<file path="config.mk">
export PLATFORM = asap7
export DESIGN_NAME = tail_light_pattern_decoder
export DESIGN_NICKNAME = d
export VERILOG_FILES = /design/src/rtl/tail_light_pattern_decoder.sv
export SDC_FILE = /design/constraint.sdc
export NUM_CORES = 1
export LEC_CHECK = 0
export BUFFER_PORTS_ARGS = -buffer_cell BUFx3_ASAP7_75t_R
export CAP_MARGIN = 20
export CORE_MARGIN = 2.5
export CORE_UTILIZATION = 58
export CORNER = BC
export DETAILED_ROUTE_END_ITERATION = 10
export PLACE_DENSITY_LB_ADDON = 0.08
export REMOVE_ABC_BUFFERS = 1
export SLEW_MARGIN = 20
export SYNTH_ARGS = -nofsm -noshare
export SYNTH_HDL_FRONTEND = slang
export SYNTH_SLANG_ARGS = --single-unit
</file>
<file path="constraint.sdc">
# times in ps, capacitances in fF
create_clock -name dimClk -period 430 [get_ports dimClk]
set_input_delay 86 -clock dimClk [delete_from_list [all_inputs] [get_ports dimClk]]
set_output_delay 86 -clock dimClk [all_outputs]
set_load 1 [all_outputs]
</file>
<file path="src/rtl/tail_light_pattern_decoder.sv">
// ---------------------------------------------------------------------------
// tail_light_pattern_decoder
//
// Watches the six tail-lamp drive lines of a turn/brake/hazard controller and
// reports which mode the controller is in. Each lamp is filtered through two
// registers so a steadily lit lamp reads as "on" while a PWM-dimmed lamp
// (toggling every cycle) reads as "dim". On every controller step the
// filtered on-levels are classified, checked against the legal sequence of
// frames, and the result is published one cycle later.
//
// Ports
//   dimClk          clock, all state updates on the rising edge
//   reset           synchronous, active-high reset
//   Lc, Lb, La      left lamps, outboard to inboard
//   Ra, Rb, Rc      right lamps, inboard to outboard
//   step            one-cycle pulse per controller state period
//   mode            decoded mode (OFF, BRAKE, LEFT, RIGHT, HAZARD,
//                   BRAKE_LEFT, BRAKE_RIGHT, UNKNOWN)
//   valid           one-cycle pulse: mode/frame updated this cycle
//   seq_err         one-cycle pulse with valid: illegal frame or transition
//   running_lights  dimming activity seen during the last step window
//   frame           last snapshot {Lc,Lb,La,Ra,Rb,Rc} of on-levels
//   err_count       saturating count of seq_err pulses
// ---------------------------------------------------------------------------
module tail_light_pattern_decoder #(
    parameter int CNT_W = 8
) (
    input  logic             dimClk,
    input  logic             reset,
    input  logic             Lc,
    input  logic             Lb,
    input  logic             La,
    input  logic             Ra,
    input  logic             Rb,
    input  logic             Rc,
    input  logic             step,
    output logic [2:0]       mode,
    output logic             valid,
    output logic             seq_err,
    output logic             running_lights,
    output logic [5:0]       frame,
    output logic [CNT_W-1:0] err_count
);

    typedef enum logic [2:0] {
        M_OFF         = 3'd0,
        M_BRAKE       = 3'd1,
        M_LEFT        = 3'd2,
        M_RIGHT       = 3'd3,
        M_HAZARD      = 3'd4,
        M_BRAKE_LEFT  = 3'd5,
        M_BRAKE_RIGHT = 3'd6,
        M_UNKNOWN     = 3'd7
    } mode_t;

    typedef enum logic [3:0] {
        C_OFF, C_ALL,
        C_L1, C_L2, C_L3,
        C_R1, C_R2, C_R3,
        C_BL1, C_BL2,
        C_BR1, C_BR2,
        C_INV
    } code_t;

    localparam logic [CNT_W-1:0] CNT_ONE = {{(CNT_W-1){1'b0}}, 1'b1};

    logic [5:0] lamps;
    logic [5:0] cur;
    logic [5:0] prev;
    logic [5:0] on;
    logic [5:0] dim;

    logic       dim_acc;    // any dimming seen since the last step
    logic       pend;       // step sampled last cycle, publish this cycle
    logic [5:0] pend_on;
    logic       pend_dim;

    code_t      code;
    code_t      prev_code;
    code_t      prev2_code;
    mode_t      mode_r;
    mode_t      next_mode;
    logic       illegal;

    assign lamps = {Lc, Lb, La, Ra, Rb, Rc};

    // A lamp lit for two consecutive cycles is on; one that differs between
    // the two samples is being dimmed.
    assign on  = cur & prev;
    assign dim = cur ^ prev;

    assign mode = mode_r;

    // Classify the snapshot taken on the step cycle.
    // NOTE: every combinational output gets a default before the case so no
    // path leaves it unassigned and no latch is inferred.
    always_comb begin
        code = C_INV;
        case (pend_on)
            6'b000_000: code = C_OFF;
            6'b111_111: code = C_ALL;
            6'b001_000: code = C_L1;
            6'b011_000: code = C_L2;
            6'b111_000: code = C_L3;
            6'b000_100: code = C_R1;
            6'b000_110: code = C_R2;
            6'b000_111: code = C_R3;
            6'b001_111: code = C_BL1;
            6'b011_111: code = C_BL2;
            6'b111_100: code = C_BR1;
            6'b111_110: code = C_BR2;
            default:    code = C_INV;
        endcase
    end

    // Next mode and sequence legality, judged against the last two frames.
    always_comb begin
        next_mode = mode_r;
        illegal   = 1'b0;
        case (code)
            C_ALL: begin
                // A lone ALL is a brake; ALL alternating with OFF is hazard.
                if ((prev2_code == C_ALL && prev_code == C_OFF) ||
                    (mode_r == M_HAZARD && prev_code == C_OFF))
                    next_mode = M_HAZARD;
                else
                    next_mode = M_BRAKE;
            end
            C_OFF: begin
                // OFF is the dark phase of a hazard or turn cycle when it
                // follows the lit end of that cycle.
                if (mode_r == M_HAZARD && prev_code == C_ALL)
                    next_mode = M_HAZARD;
                else if (prev_code == C_L3)
                    next_mode = M_LEFT;
                else if (prev_code == C_R3)
                    next_mode = M_RIGHT;
                else
                    next_mode = M_OFF;
            end
            C_L1: begin
                next_mode = M_LEFT;
                illegal   = prev_code inside {C_L1, C_L2};
            end
            C_L2: begin
                next_mode = M_LEFT;
                illegal   = !(prev_code inside {C_L1, C_BL1});
            end
            C_L3: begin
                next_mode = M_LEFT;
                illegal   = !(prev_code inside {C_L2, C_BL2});
            end
            C_R1: begin
                next_mode = M_RIGHT;
                illegal   = prev_code inside {C_R1, C_R2};
            end
            C_R2: begin
                next_mode = M_RIGHT;
                illegal   = !(prev_code inside {C_R1, C_BR1});
            end
            C_R3: begin
                next_mode = M_RIGHT;
                illegal   = !(prev_code inside {C_R2, C_BR2});
            end
            C_BL1: next_mode = M_BRAKE_LEFT;
            C_BL2: begin
                next_mode = M_BRAKE_LEFT;
                illegal   = !(prev_code inside {C_L1, C_BL1});
            end
            C_BR1: next_mode = M_BRAKE_RIGHT;
            C_BR2: begin
                next_mode = M_BRAKE_RIGHT;
                illegal   = !(prev_code inside {C_R1, C_BR1});
            end
            default: begin
                next_mode = M_UNKNOWN;
                illegal   = 1'b1;
            end
        endcase
    end

    // NOTE: all state is updated with non-blocking assignments so every
    // register samples the values from before this edge.
    always_ff @(posedge dimClk) begin
        if (reset) begin
            cur            <= '0;
            prev           <= '0;
            dim_acc        <= 1'b0;
            pend           <= 1'b0;
            pend_on        <= '0;
            pend_dim       <= 1'b0;
            prev_code      <= C_OFF;
            prev2_code     <= C_OFF;
            mode_r         <= M_OFF;
            valid          <= 1'b0;
            seq_err        <= 1'b0;
            running_lights <= 1'b0;
            frame          <= '0;
            err_count      <= '0;
        end else begin
            cur     <= lamps;
            prev    <= cur;
            valid   <= 1'b0;
            seq_err <= 1'b0;
            pend    <= step;

            // The step cycle's own dimming belongs to the closing window.
            if (step) begin
                pend_on  <= on;
                pend_dim <= dim_acc | (|dim);
                dim_acc  <= 1'b0;
            end else begin
                dim_acc  <= dim_acc | (|dim);
            end

            if (pend) begin
                valid          <= 1'b1;
                seq_err        <= illegal;
                mode_r         <= next_mode;
                frame          <= pend_on;
                running_lights <= pend_dim;
                prev2_code     <= prev_code;
                // An unrecognised frame is remembered as dark so the next
                // frame is judged as if the lamps had been off.
                prev_code      <= (code == C_INV) ? C_OFF : code;
                if (illegal && err_count != '1)
                    err_count <= err_count + CNT_ONE;
            end
        end
    end

endmodule

</file>
==> results of run 1 <==
==> state kept, by name, indices dropped and copies added (netlist names), 3 cells and up <==
signal      flops
err_count       8
cur             6
frame           6
pend_on         6
prev            6
prev2_code      4
prev_code       4
mode            3
==> final timing paths <==
kind         startpoint            to  slack, ps  depth (start not counted)
max          pend_on[2]  err_count[6]        172                          6
min              cur[1]       prev[1]         43                          1
max reg2reg  pend_on[2]  err_count[6]        172                          6
min reg2reg      cur[1]       prev[1]         43                          1
==> routing by layer <==
layer | routed length, um | share of wire | GRT usage
M2 | 271 | 0.37 | 0.106
M3 | 374 | 0.52 | 0.107
M4 | 71 | 0.098 | 0.0196
M5 | 8 | 0.011 | 0.00772
M6 | 0 | 0 | 0
M7 | 0 | 0 | 0
==> layout by cell type (no fill, tap or decap) <==
| cell type | instances |
|---|---|
| DFFHQNx1 | 49 |
| INVx1 | 38 |
| NOR2x1 | 29 |
| BUFx3 | 29 |
| OR3x1 | 24 |
| OA211x2 | 22 |
| OA21x2 | 20 |
| NAND2x1 | 18 |
| AND4x1 | 17 |
| AND2x2 | 15 |
| XNOR2x2 | 7 |
| AND3x1 | 7 |
| OAI21x1 | 6 |
| AO21x1 | 6 |
| AND5x1 | 6 |
| OR2x2 | 5 |
| OR4x1 | 5 |
| BUFx2 | 5 |
| AO221x1 | 4 |
| NOR3x1 | 3 |
| AOI21x1 | 3 |
| NAND3x1 | 2 |
| AOI221x1 | 2 |
| OR5x1 | 2 |
| AOI211x1 | 2 |
| INVx2 | 1 |
| OR3x2 | 1 |
| AO22x1 | 1 |
| AO32x1 | 1 |
| INVx5 | 1 |
| CKINVDCx5p33 | 1 |
| CKINVDCx6p67 | 1 |
==> logic make-up (layout without fill, tap and decap cells) <==
family                 Yosys count  after routing  share of synthesized area
AND/OR/NAND/NOR                134            134                      0.321
AO/OA/AOI/OAI                   67             67                      0.197
buffers and inverters           60             76                     0.0906
flip-flops                      49             49                      0.363
XOR/XNOR                         7              7                     0.0285
==> Yosys cell counts, types with 5 or more instances <==
cell	n	area, um2
NAND2x1	18	1.57
OR4x1	5	0.510
OAI21x1	6	0.700
NOR2x1	29	2.54
OR2x2	5	0.437
BUFx3	7	0.612
XNOR2x2	7	1.12
OA211x2	22	2.57
OA21x2	20	2.04
OR3x1	24	2.10
AND2x2	15	1.31
AND5x1	6	0.700
AO21x1	6	0.525
BUFx2	11	0.802
DFFHQNx1	49	14.3
AND4x1	17	1.74
INVx1	38	1.66
AND3x1	7	0.612
==> through the flow <==
step | worst slack, ps | power, mW | hold slack, ps | instance area [um2] | instances
2_1_floorplan | 175 | 0.229 | 39.2 | 37.6 | 296
3_3_place_gp | 136 | 0.243 | 40.9 | 41.8 | 383
3_5_place_dp | 136 | 0.244 | 41.1 | 41.8 | 383
4_1_cts | 172 | 0.330 | 43.9 | 42.9 | 391
5_1_grt | 162 | 0.339 | 44.1 | 42.9 | 391
6_report | 172 | 0.329 | 43.5 | 42.9 | 391
==> power by group through the flow <==
stage,clock (mW),sequential (mW),combinational (mW)
global placement,0,0.195,0.0480
detailed placement,0,0.196,0.0484
CTS,0.0925,0.189,0.0486
global route,0.0979,0.190,0.0509
floorplan,0,0.196,0.0333
finish,0.0914,0.189,0.0482
==> final cells by class <==
cell class | instances | area (um2) | share of cell area
multi-input combinational | 208 | 21.5 | 0.502
sequential | 49 | 14.3 | 0.333
timing repair buffer | 29 | 2.54 | 0.0591
inverter | 39 | 1.72 | 0.0401
tap | 58 | 1.69 | 0.0394
clock inverter | 3 | 0.773 | 0.0180
clock buffer | 5 | 0.365 | 0.00849
==> results by group, run 1 <==
Worst setup path
  – CP Max Fanout: 14
  – CP max stage cell: DFFHQNx1
  – WP buf/inv: 0
  – Crit start category: register
  – Delay-heaviest family, CP: simple AND/OR/NAND/NOR gates
  – CP peak stage delay: 77 ps
  – Critical Path, Cell by Cell: NAND3x1 -> OR2x2 -> AOI21x1 -> OR5x1 -> OA211x2 -> OR4x1
  – Critical Path AT: 302 ps
  – CP required: 474 ps
  – Setup CP Type: register to register
  – Crit end category: register

Place
  – Number of port buffers: 28
  – Hpwl dp: 544 um
  – Gp weighted congestion: 0.537

Clocking
  – CTS Buf Count: 5
  – # clock sinks: 49
  – H-tree depth: 2
  – Root buf cell: BUFx2
  – Hold Buf Count CTS: 0
  – Max clock buf depth: 2
  – Post_cts resized: 0
  – Postcts setup bufs: 0
  – Worst-Skew Late Latency: 46 ps
  – Clock-pin slew of the registers on the worst-case setup and hold paths: 40 ps
  – CTS tree: done

Power and ir drop
  – VDD IR-drop max: 0.00202 V
  – Share of total power in sequential cells: 0.575
  – Pleak: 27.4 nW
  – Clock share of power: 0.278
  – Pint: 0.230 mW
  – NetSw: 0.0986 mW
  – Sw frac: 0.300
  – Pwr Density: 7660 nW/um2
  – Gate power share: 0.147

Timing
  – Final Max Tran Viols: 0
  – Worst Skew: 5.77 ps
  – Total Neg Setup Slack: 0 ps
  – Final hold violations: 0
  – RSZ-0062 raised after global routing: false
  – Slew HR: 0.582
  – Final Critical Period: 258 ps
  – Final setup viols: 0
  – Slew @ Worst Pin: 134 ps
  – Fin crit share: 0.599
  – Achievable clock frequency: 3.88 GHz

Yosys
  – Mapped Cells: 317
  – Ys flop type: DFFHQNx1
  – Syn. warnings: 1
  – Synth Area per Inst: 0.124 um2
  – Mapped Area: 39.4 um2
  – Register area share after synthesis: 0.363
  – Async SR Flop Fraction: 0
  – Synth cell types: 30
  – Synthesized flop and latch total: 49

Route
  – Vias per inst: 7.08
  – Initial DRC count: 48
  – Drt total wl: 725 um
  – # DRC: 0
  – Vias: 2768
  – Final ANT Viol Nets: 0
  – Routed len/inst: 1.85 um
  – Pre-antenna DRT Iters: 2

Floorplanning
  – Site row count: 29
  – Die area: 175 um2
  – Initial Util: 0.617
  – Core Box Area: 63.8 um2
  – Die X: 13.2 um
  – Die Ht: 13.2 um
  – Top Ports: 29

Status
  – Outcome: finished, final reports clean

Run
  – Max cap viols: 0

Layout
  – Layout area overhead: 8.92%
  – Layout cell share with drive strength beyond 1: 0.324
  – Final Util: 0.672
  – Fill cells: 355
  – Antenna cells: 0
  – Total Nets Final: 341

Global route
  – Gr ovfl total: 0
  – First-pass GRT wire length: 1190 um
  – Vias in the first global route: 2506
  – Total track usage: 0.0501
  – Largest net degree at the start of global routing: 33

Worst hold path
  – HP Class: register to register
No activity file was read; power rests on OpenSTA's default activity.
==> run 2: changes to the inputs <==
- clock period: 430 -> 260 ps (I/O delays scaled with it)
==> results by group, run 2 (synthesis results as in run 1) <==
Status
  – Outcome: finished, final reports clean

Timing
  – Final setup viols: 0 (unchanged)
  – Final hold violations: 0 (unchanged)
  – RSZ-0062 raised after global routing: false
  – Slew HR: 0.759 (+0.178)
  – Final Max Tran Viols: 0 (unchanged)
  – Worst Skew: 5.41 ps (-0.364 ps)
  – WHS: 14.7 ps (-28.8 ps)
  – Total Neg Setup Slack: 0 ps (unchanged)
  – Fin crit share: 0.903 (+0.304)
  – Final Critical Period: 235 ps (-22.9 ps)
  – Achievable clock frequency: 4.26 GHz (+9.7%)
  – Slew @ Worst Pin: 77.0 ps (-56.8 ps)

Worst setup path
  – CP Max Fanout: 11 (-3)
  – Crit start category: register
  – CP required: 304 ps (-170 ps)
  – Setup CP Type: register to register
  – Critical Path AT: 279 ps (-22 ps)
  – Crit end category: register

Global route
  – Largest net degree at the start of global routing: 32 (-3.0%)
  – Top Usage Layer GRT: M2
  – First-pass GRT wire length: 1200 um (+0.50%)
  – Total track usage: 0.0500 (-0.000127)
  – Vias in the first global route: 2550 (+1.8%)
  – Gr ovfl total: 0 (unchanged)
  – GR Util M3: 0.103 (-0.00439)
  – Routing usage on M4: 0.0185 (-0.00111)
  – Grt M2 use: 0.111 (+0.00456)

Floorplanning
  – Initial Util: 0.617 (unchanged)
  – Die Ht: 13.2 um (unchanged)
  – Site row count: 29 (unchanged)
  – Core Box Area: 63.8 um2 (unchanged)
  – Top Ports: 29 (unchanged)
  – Die X: 13.2 um (unchanged)
  – Die area: 175 um2 (unchanged)

Layout
  – Total Nets Final: 347 (+1.8%)
  – Reg with most FFs: err_count
  – Final Util: 0.682 (+0.00959)
  – Design area: 43.5 um2 (+1.4%)
  – Most common cell after layout, fill and taps aside: DFFHQNx1
  – Most frequent cells in the layout: 49 x DFFHQNx1, 38 x INVx1, 35 x BUFx3
  – Layout cell share with drive strength beyond 1: 0.336 (+0.0120)
  – Layout area overhead: 10.5%
  – Non-Filler Instances: 397 (+1.5%)
  – Max reg flops: 8 (unchanged)
  – Antenna cells: 0 (unchanged)

Route
  – Initial DRC count: 70 (+46%)
  – Final ANT Viol Nets: 0 (unchanged)
  – Routed len/inst: 1.83 um (-1.1%)
  – Vias: 2755 (-0.47%)
  – # DRC: 0 (unchanged)
  – DRT M2 WL: 281 um (+3.7%)
  – WL M4: 65 um (-8.5%)
  – Pre-antenna DRT Iters: 2 (unchanged)
  – Drt total wl: 728 um (+0.41%)
  – Vias per inst: 6.94 (-2.0%)
  – M3 WL: 371 um (-0.80%)

Power and ir drop
  – Pleak: 28.4 nW (+3.8%)
  – VDD IR-drop max: 0.00450 V (+120%)
  – Pwr Density: 13500 nW/um2 (+76%)

Clocking
  – Clock-pin slew of the registers on the worst-case setup and hold paths: 38 ps (-2 ps)
  – Worst-Skew Late Latency: 45 ps (about the same)
  – CTS tree: done
  – Hold Buf Count CTS: 0 (unchanged)
  – Root buf cell: BUFx2
  – Max clock buf depth: 2 (unchanged)
  – Post_cts resized: 0 (unchanged)
  – CTS Buf Count: 5 (unchanged)
  – Postcts setup bufs: 0 (unchanged)
  – # clock sinks: 49 (unchanged)
  – H-tree depth: 2 (unchanged)

Place
  – Hpwl dp: 560 um (+2.9%)
  – Placed Cells incl. Taps: 389 (+1.6%)
  – DP Area: 42.3 um2 (+1.3%)
  – Number of port buffers: 28 (unchanged)
  – Gp weighted congestion: 0.533 (-0.69%)

Worst hold path
  – HP Class: input port to register

Run
  – Max cap viols: 0 (unchanged)
==> run 2: power by group <==
part / switching [mW] / internal (mW) / total [mW] / leakage (nW)
combinational: 0.0382 / 0.0434 / 0.0817 / 19.6
clock: 0.107 / 0.0863 / 0.193 / 0.850
sequential: 0.0144 / 0.298 / 0.313 / 7.95
total: 0.159 / 0.428 / 0.587 / 28.4
==> run 2: routing by layer <==
| layer | vias to the layer above | part of all wire |
|---|---|---|
| M7 | - | 0 |
| M6 | 0 | 0 |
| M5 | 0 | 0.012 |
| M4 | 17 | 0.089 |
| M3 | 134 | 0.51 |
| M2 | 1461 | 0.39 |
| M1 | 1143 | - |
==> run 2: layout make-up <==
type | instances | area [um2]
Clock buffer | 6 | 0.802
Clock inverter | 2 | 0.423
Fill cell | 364 | 20.3
Inverter | 39 | 1.72
Multi-Input combinational cell | 208 | 21.5
Sequential cell | 49 | 14.3
Tap cell | 58 | 1.69
Timing Repair Buffer | 35 | 3.06
==> run 2: critical path: stages, from the launching register on <==
cell and delay (ps):
DFFHQNx1 67, NAND3x1 29, OR2x2 27, AOI21x1 8
OR5x1 51, OA211x2 29, OR4x1 23
==> run 2: final timing paths <==
kind	depth (start not counted)	to	slack, ps	start
hold reg to reg	1	prev[3]	40	cur[3]
setup / recovery	6	err_count[6]	25	pend_on[0]
setup reg to reg	6	err_count[6]	25	pend_on[0]
hold / removal	2	cur[4]	15	Lb
==> run 2: through the flow <==
step / total power [mW] / setup WS [ps]
finish: 0.587 / 25.1
global route: 0.602 / 19.0
CTS: 0.588 / 26.6
detailed placement: 0.405 / 24.6
global placement: 0.404 / 26.6
floorplan: 0.379 / 4.53
